File: src/rtl/pciexp_tx_sym_sched.sv
// pciexp_tx_sym_sched: per-lane TX symbol scheduler ahead of the 8b/10b encoder.
// Optional electrical-idle ordered sets: define PCIEXP_TXSCHED_EIOS_EN.
module pciexp_tx_sym_sched #(
  parameter int unsigned SKP_INTERVAL = 1180,
  parameter int unsigned CNT_W        = 11
) (
  input  logic       PCLK250,
  input  logic       Reset_N,
  input  logic       TxEnable_P2,
  input  logic       TxValid_P2,
  input  logic [7:0] TxData_P2,
  input  logic       TxKCode_P2,
  input  logic       TxEnd_P2,
`ifdef PCIEXP_TXSCHED_EIOS_EN
  input  logic       TxElecIdleReq_P2,
  output logic       TxElecIdle_P2,
`endif
  output logic       TxReady_P2,
  output logic [7:0] EncData_P2,
  output logic       EncKCode_P2,
  output logic       EncUseNegDisp_P2,
  output logic       EncReset_P2,
  output logic       SkpActive_P2
);

  typedef enum logic [3:0] {
    OFF,
    IDLE,
    PKT,
    SKP1,
    SKP2,
    SKP3
`ifdef PCIEXP_TXSCHED_EIOS_EN
    ,
    EIOS1,
    EIOS2,
    EIOS3,
    EI
`endif
  } state_t;

  localparam logic [7:0] D00   = 8'h00;
  localparam logic [7:0] K_COM = 8'hBC;
  localparam logic [7:0] K_SKP = 8'h1C;
`ifdef PCIEXP_TXSCHED_EIOS_EN
  localparam logic [7:0] K_IDL = 8'h7C;
`endif
  localparam logic [CNT_W-1:0] CNT_TOP =
    CNT_W'(SKP_INTERVAL - 1);
  localparam logic [CNT_W-1:0] CNT_PRE =
    CNT_W'(SKP_INTERVAL - 2);

  state_t           st, st_n;
  logic [CNT_W-1:0] cnt, cnt_n;
  logic             skp_pend, pend_n;
  logic [7:0]       data_n;
  logic             k_n, nd_n, er_n, sa_n;
  logic             com, cnt_en, acc;
`ifdef PCIEXP_TXSCHED_EIOS_EN
  logic             ei_pend, eip_n, eid_n;
  logic             ei_go;

  assign ei_go = TxElecIdleReq_P2 | ei_pend;
`endif

  assign acc = TxValid_P2 & TxReady_P2;

  always_comb begin
    TxReady_P2 = 1'b0;
    unique case (st)
      IDLE: begin
        TxReady_P2 = ~skp_pend;
`ifdef PCIEXP_TXSCHED_EIOS_EN
        TxReady_P2 = ~skp_pend & ~ei_go;
`endif
      end
      PKT:     TxReady_P2 = 1'b1;
      default: TxReady_P2 = 1'b0;
    endcase
  end

  always_comb begin
    st_n   = st;
    cnt_n  = cnt;
    pend_n = skp_pend;
    data_n = D00;
    k_n    = 1'b0;
    nd_n   = 1'b0;
    er_n   = 1'b0;
    sa_n   = 1'b0;
    com    = 1'b0;
    cnt_en = 1'b1;
`ifdef PCIEXP_TXSCHED_EIOS_EN
    eip_n  = ei_pend;
    eid_n  = 1'b0;
`endif
    unique case (st)
      OFF: begin
        er_n   = 1'b1;
        cnt_en = 1'b0;
        if (TxEnable_P2) begin
          st_n = IDLE;
          er_n = 1'b0;
          nd_n = 1'b1;
        end
      end
      IDLE: begin
`ifdef PCIEXP_TXSCHED_EIOS_EN
        if (ei_go) begin
          data_n = K_COM;
          k_n    = 1'b1;
          eip_n  = 1'b0;
          st_n   = EIOS1;
        end else
`endif
        if (skp_pend) begin
          data_n = K_COM;
          k_n    = 1'b1;
          sa_n   = 1'b1;
          com    = 1'b1;
          st_n   = SKP1;
        end else if (acc) begin
          data_n = TxData_P2;
          k_n    = TxKCode_P2;
          if (!TxEnd_P2) st_n = PKT;
        end
      end
      PKT: begin
        if (acc) begin
          data_n = TxData_P2;
          k_n    = TxKCode_P2;
          if (TxEnd_P2) st_n = IDLE;
        end
      end
      SKP1, SKP2, SKP3: begin
        data_n = K_SKP;
        k_n    = 1'b1;
        sa_n   = 1'b1;
        if (st == SKP1) st_n = SKP2;
        else if (st == SKP2) st_n = SKP3;
        else st_n = IDLE;
      end
`ifdef PCIEXP_TXSCHED_EIOS_EN
      EIOS1, EIOS2, EIOS3: begin
        data_n = K_IDL;
        k_n    = 1'b1;
        if (st == EIOS1) st_n = EIOS2;
        else if (st == EIOS2) st_n = EIOS3;
        else st_n = EI;
      end
      EI: begin
        // hold at least one cycle so TxElecIdle is seen
        cnt_en = 1'b0;
        cnt_n  = '0;
        pend_n = 1'b0;
        er_n   = 1'b1;
        eid_n  = 1'b1;
        if (!TxElecIdleReq_P2 && TxElecIdle_P2) begin
          st_n  = IDLE;
          er_n  = 1'b0;
          eid_n = 1'b0;
          nd_n  = 1'b1;
        end
      end
`endif
      default: st_n = OFF;
    endcase
`ifdef PCIEXP_TXSCHED_EIOS_EN
    if (TxElecIdleReq_P2 &&
        (st == PKT || st == SKP1 ||
         st == SKP2 || st == SKP3))
      eip_n = 1'b1;
`endif
    if (com) begin
      cnt_n  = '0;
      pend_n = 1'b0;
    end else if (cnt_en && cnt != CNT_TOP) begin
      cnt_n = cnt + CNT_W'(1);
      if (cnt == CNT_PRE) pend_n = 1'b1;
    end
    if (!TxEnable_P2) begin
      st_n   = OFF;
      data_n = D00;
      k_n    = 1'b0;
      nd_n   = 1'b0;
      er_n   = 1'b1;
      sa_n   = 1'b0;
      cnt_n  = '0;
      pend_n = 1'b0;
`ifdef PCIEXP_TXSCHED_EIOS_EN
      eip_n  = 1'b0;
      eid_n  = 1'b0;
`endif
    end
  end

  always_ff @(posedge PCLK250 or negedge Reset_N) begin
    if (!Reset_N) begin
      st               <= OFF;
      cnt              <= '0;
      skp_pend         <= 1'b0;
      EncData_P2       <= D00;
      EncKCode_P2      <= 1'b0;
      EncUseNegDisp_P2 <= 1'b0;
      EncReset_P2      <= 1'b1;
      SkpActive_P2     <= 1'b0;
`ifdef PCIEXP_TXSCHED_EIOS_EN
      ei_pend          <= 1'b0;
      TxElecIdle_P2    <= 1'b0;
`endif
    end else begin
      st               <= st_n;
      cnt              <= cnt_n;
      skp_pend         <= pend_n;
      EncData_P2       <= data_n;
      EncKCode_P2      <= k_n;
      EncUseNegDisp_P2 <= nd_n;
      EncReset_P2      <= er_n;
      SkpActive_P2     <= sa_n;
`ifdef PCIEXP_TXSCHED_EIOS_EN
      ei_pend          <= eip_n;
      TxElecIdle_P2    <= eid_n;
`endif
    end
  end

endmodule

File: config.mk
export PLATFORM = asap7
export DESIGN_NAME = pciexp_tx_sym_sched
export DESIGN_NICKNAME = d
export VERILOG_FILES = /design/src/rtl/pciexp_tx_sym_sched.sv
export SDC_FILE = /design/constraint.sdc
export NUM_CORES = 1
export LEC_CHECK = 0
export BUFFER_PORTS_ARGS = -buffer_cell BUFx2_ASAP7_75t_R
export CAP_MARGIN = 5
export CORE_AREA = 1.2 1.2 8.4 8.6
export CORNER = BC
export CTS_CLUSTER_SIZE = 40
export DETAILED_ROUTE_END_ITERATION = 12
export DIE_AREA = 0 0 9.6 9.8
export HOLD_SLACK_MARGIN = 6.0
export PLACE_DENSITY = 0.61
export RECOVER_POWER = 100
export REMOVE_ABC_BUFFERS = 1
export SYNTH_ARGS = -nofsm -noshare
export SYNTH_HDL_FRONTEND = slang
export SYNTH_SLANG_ARGS = --single-unit
File: constraint.sdc
# times in ps, capacitances in fF
create_clock -name PCLK250 -period 195 [get_ports PCLK250]
set_clock_uncertainty 20 [all_clocks]
set_input_delay 19.5 -clock PCLK250 [delete_from_list [all_inputs] [get_ports PCLK250]]
set_output_delay 19.5 -clock PCLK250 [all_outputs]
set_load 2 [all_outputs]
# Yosys cells after proc, flatten, opt, wreduce, memory -nomap -nowiden
# Index checks and enable logic that the tools add are counted.
# op_classes
n_addsub	1
n_eq_ne	13
muxes	33
bitwise_logic	2
n_reduce_logical	5
# ops
op	n
11-bit 2-to-1 mux	3
4-bit 2-to-1 mux	6
8-bit 2-to-1 mux	3
8-bit one-hot mux with 3 select lines	1
4-bit one-hot mux with 4 select lines	1
1-bit 2-to-1 mux	14
11-bit by 1-bit adder with 11-bit output (second input constant)	1
11-bit equality test (second input constant)	1
11-bit inequality test (second input constant)	1
4-bit by 2-bit equality test with 1-bit output (second input constant)	2
4-bit by 3-bit equality test with 1-bit output (second input constant)	2
4-bit inequality test (second input constant)	2
3-bit 2-to-1 mux	2
3-bit by 1-bit inequality test with 1-bit output (second input constant)	2
3-bit inequality test (second input constant)	2
4-bit by 1-bit equality test with 1-bit output (second input constant)	1
4-bit zero test	1
1-bit one-hot mux with 2 select lines	2
4-bit AND reduction	1
1-bit one-hot mux with 3 select lines	1
3-bit OR reduction	1
2-bit AND reduction	1
1-bit AND	1
1-bit logical AND	1
1-bit inverter	1
# totals
register_bits	28
inputBits	14
out_inout_bits	13
elab_cells	62

# Logic depth before layout (Yosys ltp)
# Gate-level depths: netlist (run 1).
# depth
depth_word	7
mapped_depth	6
mapped_depth_nobuf	4

# Least setup slack after synthesis (run 1)
# Ideal clock, no wire load.
# synth_timing
path_type	reg2reg
start	register cnt[0]
end	register cnt[8]
setup_time_ps	14.8
arrival_ps	163.3
required_ps	160.2
setup_slack_ps	-3.1
stages_incl_launch_ff	6
n_path_buf	1
synth_period_minus_slack_ps	198.1
cell_sequence	DFFASRHQNx1 -> BUFx6f -> OR5x1 -> OR4x1 -> OAI21x1 -> AND3x2
# synth_between
elab_chain_cells	4
word_cells_on_any_way	7
classes_between	1 x add/sub; 2 x eq/ne; 3 x mux; 1 x reduce/logical
# synth_lines
element	line	source
from (decl)	54	logic [CNT_W-1:0] cnt, cnt_n;
from (signal assigned)	213	cnt <= cnt_n;
11-bit by 1-bit adder with 11-bit output	178	cnt_n = cnt + CNT_W'(1);
11-bit 2-to-1 mux	177	end else if (cnt_en && cnt != CNT_TOP) begin
11-bit 2-to-1 mux	174	if (com) begin
11-bit 2-to-1 mux	181	if (!TxEnable_P2) begin
# Several ways; a longest one is shown, not always the timed one. The select of a mux whose other input is x is not followed.
# A chain may end at the register's enable or synchronous reset.

# Final worst setup path (run 1)
# layout_timing
start	register st[0]
end	output port TxReady_P2
# layout_between
elab_chain_cells	2
word_cells_on_any_way	3
classes_between	2 x eq/ne; 1 x mux
# layout_lines
element	line	source
from (decl)	53	state_t st, st_n;
from (signal assigned)	212	st <= st_n;
4-bit by 2-bit equality test with 1-bit output or 4-bit by 1-bit equality test with 1-bit output (tied branches)	70	unique case (st)
1-bit one-hot mux with 2 select lines (*)	70	
to (decl)	18	output logic TxReady_P2,
# Every way passes the cells marked *; elsewhere a longest branch is shown, timed or not.

==> impl_metrics.toml, run 1 <==
[yosys]
synthArstFlopShare_pct = 100
synth.distinct_cells = 28
syn_area_per_cell_um2 = 0.148
ys.flop_type = "DFFASRHQNx1"
yosysSeqAreaShare_pct = 51.8
netlist_instances = 134
yosys_warnings = 1
synth-seq-cells = 27
netlist_area_um2 = 19.8

[pwr]
ir_drop_uv = 3800
leakagePower_uw = 0.0160
p_per_area_nw_per_um2 = 11700
combPwrFrac_pct = 27.4
clkPwrFrac_pct = 33.8
power_switching_uw = 110
swShare_pct = 31.5
p_int_uw = 239
pwr-share-seq_pct = 38.8

[critical_path]
startpoint_type = "register"
worst_ep_arrival_time_ps = 161
crit-reg2reg-launch = "st[0]"
rr_worst_depth = 8
crit_path_max_fanout = 2
rrSetupSlack_ps = -2
reg2reg_to = "EncData_P2[4]"
cp-end-kind = "output pin"
cp.required_ps = 156
critPathKind = "reg -> out"

[final_layout]
stdcell_area_um2 = 29.8
finalNonFillerCells = 304
drive_gt1_share_pct = 51.2
n_antenna_cell = 0
nNetsFinal = 267
fillers = 289
final_core_util_pct = 59.5
areaGrowthSynthToFinish_pct = 50.5

[floorplanning]
fp.coreArea_um2 = 50.0
die_area_um2 = 94.1
io_pins = 27
die_y_um = 9.80
placementRows = 26
die_w_um = 9.60
initial_utilization_pct = 39.5

[grt]
use_m3_pct = 12.1
gr-usage-all-layers_pct = 5.51
grt_start_max_net_pins = 18
grt.busiest_layer = "M3"
grt_pass1_vias = 1611
grt_pass1_wl_um = 692
overflow = 0
grtUsagem4_pct = 1.69
grt.m2_usage_pct = 11.1

[placement]
portBuffers = 26
place_area_um2 = 24.7
dpl.hpwl_um = 278
place_inst = 242
gp_congestion = 0.528

[timing]
fmax_ghz = 4.98
finalMaxSlewViolations = 0
setup_viol = 3
hold_slack_ps = 7.23
layout_worst_path_cycle_share_pct = 103
report.final.hold_viol_count = 0
tightest_slew_ps = 57.3
setup_ws_ps = -5.92
slew_headroom_pct = 82.1
rsz0062_at_grt = "yes"
tns_ps = -8.43
post-route-min-period_ps = 201

[clock_tree]
h-tree-depth = 1
path_clk_slew_ps = 33
cts_buffers = 3
cts_num_sinks = 27
clk_path_buf_depth = 2
root_buffer = "BUFx2"
clock_latency_ps = 38
cts_tree = "done"

[detailed_routing]
dr.pass1.iters = 2
ant_nets = 0
drc_errors = 0
avgRoutedWirePerCell_um = 1.35
m2_length_um = 146
via_per_inst = 5.30
dr_wl_m3_um = 216
vias = 1612
dr_wl_m4_um = 35
drt_iter0_markers = 28
wl_um = 411

[hold_path]
hold_path_depth = 5
worst_hold_path_type = "in -> reg"
hp-start = "TxData_P2[5]"
worstHoldEndpoint = "EncData_P2[5]"

[outcome]
status = "complete, but fails checks"
failed_checks = "setup timing"

[run]
maxCapViolCount = 0
power by group through the flow:
stage	registers, uW	clock network, uW	logic (uW)
2_1_floorplan	143	0	34.1
3_3_place_gp	139	0	64.6
3_5_place_dp	139	0	65.1
4_1_cts	135	119	90.5
5_1_grt	136	126	100
6_report	135	118	95.4
critical path, cell delays in order, from the launching register on:
cell and delay, ps:
DFFASRHQNx1 49, BUFx3 19, BUFx6f 13, AND2x4 13, OA21x2 16, BUFx3 13
cell usage in the layout, fill, tap and decap left out, types with 3 or more instances in the layout:
cell type | netlist | routed
BUFx2 | 5 | 78
DFFASRHQNx1 | 27 | 27
TIEHIx1 | 1 | 27
INVx1 | 20 | 18
BUFx3 | 1 | 18
AND3x1 | 12 | 12
AND2x2 | 11 | 10
AO21x1 | 8 | 8
NAND2x1 | 6 | 6
OAI21x1 | 5 | 5
OA21x2 | 4 | 4
OA211x2 | 4 | 4
NOR2x1 | 4 | 4
OR3x1 | 4 | 4
OR4x1 | 4 | 4
BUFx6f | 1 | 3
cells in the mapped netlist (4+ instances only):
master	n	area [um2]
DFFASRHQNx1	27	10.2
INVx1	20	0.875
AND3x1	12	1.05
AND2x2	11	0.962
AO21x1	8	0.700
NAND2x1	6	0.525
BUFx2	5	0.365
OAI21x1	5	0.583
NOR2x1	4	0.350
OA211x2	4	0.467
OA21x2	4	0.408
OR3x1	4	0.350
OR4x1	4	0.408
metrics by stage:
step                      worst slack [ps]  total power (uW)
after floorplan                      -11.1               177
after global placement                5.50               204
after detailed placement              1.99               204
after CTS                            -5.75               345
after global routing                 -10.6               362
final                                -5.92               348
final cells by class:
cell class              count  area (um2)  share of cell area, %
flip-flops and latches     27        10.2                   34.4
multi-input cells          78        7.96                   26.8
repair buffers             96        7.48                   25.1
well taps                  52        1.52                   5.10
tie cells                  27        1.18                   3.97
inverters                  20       0.933                   3.14
clock buffers               4       0.452                   1.52
flip-flops by register name, summed over array words and instances (netlist names):
register,cells
EncKCode_P2,1
EncReset_P2,1
EncData_P2,8
skp_pend,1
SkpActive_P2,1
EncUseNegDisp_P2,1
st,3
cnt,11
logic make-up (layout without fill, tap and decap cells):
group	count (synthesis)	after routing	synth area share (%)
and+or+nand+nor	52	52	25.0
buffers and inverters	28	120	8.04
DFF	27	27	51.8
AOI/OAI and AO/OA	24	24	13.3
xor gates and xnor gates	2	2	1.70
other	1	27	0.221
metal layers:
metal | part of all wire, % | vias up
M7 | 0 | -
M6 | 0 | 0
M5 | 2.9 | 0
M4 | 8.5 | 11
M3 | 53 | 68
M2 | 36 | 884
M1 | - | 649
what timing repair did:
| action | in CTS | in global routing |
|---|---|---|
| resized for setup | 6 | 2 |
| endpoints found under the hold margin | 42 | 5 |
| hold buffers | 43 | 5 |
| pin swaps | 4 | 2 |
| setup buffers | 8 | 2 |
| setup endpoints to repair | 2 | 9 |
worst max-delay path by stage:
| stage | startpoint | to | cells past startpoint |
|---|---|---|---|
| floorplan | st[2] | cnt[8] | 4 |
| global placement | cnt[2] | cnt[8] | 4 |
| finish | st[0] | TxReady_P2 | 5 |
| detailed placement | cnt[2] | cnt[8] | 4 |
| CTS | st[0] | TxReady_P2 | 5 |
| global route | st[0] | TxReady_P2 | 5 |
No activity file was read; power rests on OpenSTA's default activity.
==> run 2, diff against run 1 <==
--- a/config.mk
+++ b/config.mk
@@ -12,6 +12,7 @@
 export CTS_CLUSTER_SIZE = 40
 export DETAILED_ROUTE_END_ITERATION = 12
 export DIE_AREA = 0 0 9.6 9.8
+export GPL_ROUTABILITY_DRIVEN = 0
 export HOLD_SLACK_MARGIN = 6.0
 export PLACE_DENSITY = 0.61
 export RECOVER_POWER = 100
==> constraint.sdc (replaced) <==
# times in ps, capacitances in fF
create_clock -name PCLK250 -period 195 [get_ports PCLK250]
set_clock_uncertainty 20 [all_clocks]
set_input_delay 58.5 -clock PCLK250 [delete_from_list [all_inputs] [get_ports PCLK250]]
set_output_delay 58.5 -clock PCLK250 [all_outputs]
set_load 2 [all_outputs]
==> run 2 against run 1 <==
The run still ends with setup timing unresolved. Sequential cell count did not move. Critical path type unchanged. Final cell count is 15% lower. Utilization is 7.3 points lower. Non-clock buffer count decreased by 47. Register-to-register slack about the same.
==> impl_metrics.toml, run 2 (synthesis results as in run 1) <==
[outcome]
status = "complete, but fails checks"
failed_checks = "setup timing"

[critical_path]
cp-end-kind = "output pin"
crit_chain = "BUFx3 -> AND3x1 -> OA21x2 -> BUFx3"
cp.required_ps = 117
critPathMaxStageDelay_ps = 54
crit_slowest_cell = "DFFASRHQNx1"
worst_path_most_repeated_cell = "BUFx3"
rr_worst_depth = 4
critPathKind = "reg -> out"
worst_ep_arrival_time_ps = 158
startpoint_type = "register"
crit_path_max_fanout = 4

[floorplanning]
die_area_um2 = 94.1
die_w_um = 9.60
initial_utilization_pct = 39.5
io_pins = 27
fp.coreArea_um2 = 50.0
placementRows = 26
die_y_um = 9.80

[detailed_routing]
dr.pass1.iters = 3
via_per_inst = 5.39
drt_iter0_markers = 5
avgRoutedWirePerCell_um = 1.39
drc_errors = 0
wl_um = 358
ant_nets = 0
vias = 1385

[pwr]
leakagePower_uw = 0.0135
ir_drop_uv = 3710
p_per_area_nw_per_um2 = 12400

[final_layout]
largest_register_ffs = 11
areaGrowthSynthToFinish_pct = 32.1
final_core_util_pct = 52.2
n_antenna_cell = 0
final_common_cell = "BUFx2"
largest_registers = "cnt x11, EncData_P2 x8, st x3"
top_register = "cnt"
stdcell_area_um2 = 26.1
drive_gt1_share_pct = 39.5
final_cell_mix = "BUFx2 (31), DFFASRHQNx1 (27), TIEHIx1 (27)"
nNetsFinal = 220

[clock_tree]
root_buffer = "BUFx2"
clock_latency_ps = 37
h-tree-depth = 1
cts_num_sinks = 27
cts_tree = "done"
cts_buffers = 3
path_clk_slew_ps = 32
clk_path_buf_depth = 2

[timing]
hold_slack_ps = 8.73
setup_viol = 2
rsz0062_at_grt = "yes"
slew_headroom_pct = 77.3
report.final.hold_viol_count = 0
post-route-min-period_ps = 236
setup_ws_ps = -41.5
layout_worst_path_cycle_share_pct = 121
finalMaxSlewViolations = 0
fmax_ghz = 4.23
tightest_slew_ps = 72.6

[grt]
grt_pass1_vias = 1382
use_m3_pct = 10.2
overflow = 0
grtUsagem4_pct = 1.42
grt.m2_usage_pct = 11.0
gr-usage-all-layers_pct = 4.91
grt.busiest_layer = "M2"
grt_start_max_net_pins = 22
grt_pass1_wl_um = 613

[hold_path]
hold_path_depth = 2
worst_hold_path_type = "in -> reg"

[placement]
portBuffers = 26
dpl.hpwl_um = 289
place_area_um2 = 25.3

[run]
maxCapViolCount = 0
==> run 2: worst paths after layout <==
kind	startpoint	endpoint	slack [ps]
worst max-delay path	st[1]	TxReady_P2	-41
worst min-delay path	TxEnable_P2	EncReset_P2	9
worst max register to register	cnt[0]	cnt[8]	-1
worst min register to register	cnt[9]	cnt[9]	32
max in group asynchronous	Reset_N	cnt[9]	92
min in group asynchronous	Reset_N	st[0]	13
==> run 2: layout make-up <==
class,instances,area (um2)
Timing Repair Buffer,49,3.94
Fill cell,289,23.9
Clock buffer,4,0.452
Multi-Input combinational cell,78,7.92
Tap cell,52,1.52
Sequential cell,27,10.2
Tie cell,27,1.18
Inverter,20,0.875
==> run 2: per-stage QoR <==
step | power [uW] | TNS (ps) | setup WS, ps | cells
floorplan | 177 | -37.4 | -11.1 | 152
global route | 336 | -55.4 | -44.9 | 257
CTS | 326 | -40.6 | -40.6 | 257
detailed placement | 208 | 0 | 1.55 | 249
global placement | 207 | 0 | 3.80 | 249
finish | 325 | -42.7 | -41.5 | 257
==> run 2: layer usage <==
metal / up-vias / routed length (um) / share of wire, %
M1: 554 / - / -
M2: 767 / 139 / 39
M3: 55 / 180 / 50
M4: 9 / 30 / 8.4
M5: 0 / 8 / 2.2
M6: 0 / 0 / 0
M7: - / 0 / 0
==> run 2: power breakdown <==
| part | internal, uW | leakage, uW | switching (uW) |
|---|---|---|---|
| Clock | 56.1 | 0.000359 | 61.4 |
| Combinational | 34.0 | 0.0104 | 37.9 |
| Sequential | 132 | 0.00277 | 3.56 |
| Total | 222 | 0.0135 | 103 |
==> run 2: critical path: cells and delay by family, from the launching register on <==
family,cells,cell delay (ps)
DFF,1,53
buffers and inverters,2,30
and+or+nand+nor,1,20
AOI/OAI and AO/OA,1,17
==> run 2: repair_timing <==
| item | CTS | global route |
|---|---|---|
| hold endpoints to repair | 3 | 0 |
| resized for setup | 2 | 0 |
| pin swaps | 2 | 2 |
| endpoints found under the setup margin | 5 | 4 |
| setup buffers | 3 | 0 |
| hold buffers | 1 | 0 |
==> run 3, diff against run 2 <==
--- a/config.mk
+++ b/config.mk
@@ -17,6 +17,7 @@
 export PLACE_DENSITY = 0.61
 export RECOVER_POWER = 100
 export REMOVE_ABC_BUFFERS = 1
+export SETUP_SLACK_MARGIN = 30.0
 export SYNTH_ARGS = -nofsm -noshare
 export SYNTH_HDL_FRONTEND = slang
 export SYNTH_SLANG_ARGS = --single-unit
==> run 3 against run 2 <==
The run still ends with setup timing unresolved. Worst hold slack got worse by 0.18 ps. Count of clock-buffer cells in the layout did not move. Critical path depth stayed put. Via count up 2.1%. Sequential cell count did not move. Non-clock buffer count increased by 11. Combinational power is 18% higher. Highest routed layer unchanged.
==> impl_metrics.toml, run 3 (synthesis results as in run 1) <==
[outcome]
status = "complete, but fails checks"
failed_checks = "setup timing"

[pwr]
p_per_area_nw_per_um2 = 12100
combPwrFrac_pct = 25.0
pwr-share-seq_pct = 40.0
p_int_uw = 232
swShare_pct = 31.6
clkPwrFrac_pct = 35.0
power_switching_uw = 107
ir_drop_uv = 4500
leakagePower_uw = 0.0159

[final_layout]
top_register = "cnt"
largest_register_ffs = 11
nNetsFinal = 231
stdcell_area_um2 = 27.9
final_cell_mix = "BUFx3 (39), DFFASRHQNx1 (27), TIEHIx1 (27)"
drive_gt1_share_pct = 44.4
final_common_cell = "BUFx3"
finalNonFillerCells = 268
final_core_util_pct = 55.8
register_area_um2 = 10.2
multi_input_area_um2 = 8.43
fillers = 284
areaGrowthSynthToFinish_pct = 41.3
largest_registers = "cnt x11, EncData_P2 x8, st x3"
n_antenna_cell = 0

[detailed_routing]
drt_iter0_markers = 30
via_per_inst = 5.28
dr_wl_m4_um = 34
drc_errors = 0
avgRoutedWirePerCell_um = 1.41
ant_nets = 0
wl_um = 379
dr.pass1.iters = 3
dr_wl_m3_um = 191
vias = 1414
m2_length_um = 144
routed.top_layer = "M5"

[timing]
rsz0062_at_grt = "yes"
post-route-min-period_ps = 237
tightest_slew_ps = 71.1
setup_ws_ps = -41.6
report.final.hold_viol_count = 0
layout_worst_path_cycle_share_pct = 121
finalMaxSlewViolations = 0
fmax_ghz = 4.23
slew_headroom_pct = 77.8
setup_viol = 3
tns_ps = -45.2

[critical_path]
worst_path_most_repeated_cell = "BUFx3"
rrSetupSlack_ps = -3
crit_chain = "BUFx3 -> AND3x1 -> OA21x2 -> BUFx3"
critPathMaxStageDelay_ps = 53
worst_ep_arrival_time_ps = 158
crit_slowest_cell = "DFFASRHQNx1"
cp.required_ps = 117
cp-end-kind = "output pin"
startpoint_type = "register"
crit_path_max_fanout = 4
critPathKind = "reg -> out"

[clock_tree]
cts_buffers = 3
clk_path_buf_depth = 2
path_clk_slew_ps = 32
clock_latency_ps = 37
root_buffer = "BUFx2"
h-tree-depth = 1
cts_num_sinks = 27
cts_tree = "done"

[placement]
place_inst = 249
post-place-ws_ps = 1.55
portBuffers = 26
dpl.hpwl_um = 289
place_area_um2 = 25.3

[hold_path]
worst_hold_path_type = "in -> reg"

[grt]
grt_pass1_wl_um = 623
grt_pass1_vias = 1382
grt_start_max_net_pins = 22
overflow = 0
gr-usage-all-layers_pct = 5.00

[floorplanning]
placementRows = 26
initial_utilization_pct = 39.5
die_y_um = 9.80
io_pins = 27
die_area_um2 = 94.1
fp.coreArea_um2 = 50.0
die_w_um = 9.60

[run]
maxCapViolCount = 0
==> run 3: cell types whose count changed in the layout (fill, tap and decap cells not counted), sizes merged <==
cell  previous run  this run
BUF             53        64
==> run 3: area by class of cell <==
cell class / count / area share [%]
Timing Repair Buffer: 60 / 18.7
Inverter: 20 / 3.18
Clock buffer: 4 / 1.62
Multi-Input combinational cell: 78 / 30.2
Tie cell: 27 / 4.23
Tap cell: 52 / 5.43
Sequential cell: 27 / 36.6
==> run 3: metrics by stage <==
stage	hold slack, ps	power, uW
5_1_grt	7.03	349
2_1_floorplan	12.7	177
6_report	8.55	338
3_3_place_gp	31.2	207
4_1_cts	8.11	329
3_5_place_dp	32.0	208
==> run 3: metal layers <==
layer | vias up | global-route usage, %
M3 | 59 | 10.4
M2 | 770 | 11.1
M5 | 0 | 1.15
M4 | 9 | 1.47
M1 | 576 | -
M6 | 0 | 0
M7 | - | 0
==> run 3: power groups by stage <==
| stage | registers, uW | clock network [uW] | logic, uW |
|---|---|---|---|
| after detailed placement | 140 | 0 | 68.0 |
| after global routing | 136 | 125 | 88.9 |
| after CTS | 135 | 119 | 74.6 |
| final | 135 | 118 | 84.7 |
| after floorplan | 143 | 0 | 34.1 |
| after global placement | 140 | 0 | 67.2 |
==> run 3: worst max-delay path: cells and delay by family, from the launching register on <==
kind                   cells  cell delay [ps]
flip-flops                 1               53
buffers and inverters      2               30
AND/OR/NAND/NOR            1               20
AO/OA/AOI/OAI              1               17
==> run 3: path summary, 6_finish.rpt <==
path / from / to / depth (start not counted)
setup / recovery: st[1] / TxReady_P2 / 4
hold / removal: TxEnable_P2 / EncReset_P2 / 2
setup reg to reg: st[0] / cnt[8] / 5
hold reg to reg: cnt[9] / cnt[9] / 2
max in group asynchronous: Reset_N / cnt[10] / 3
min in group asynchronous: Reset_N / st[0] / 2
==> run 3: repair_timing <==
| item | 4_1_cts | 5_1_grt |
|---|---|---|
| hold buffers | 1 | 0 |
| gates resized for setup | 15 | 13 |
| pin swaps | 10 | 17 |
| setup endpoints to repair | 34 | 36 |
| setup buffers | 3 | 10 |
| hold endpoints to repair | 3 | 0 |
| gates cloned | 1 | 0 |
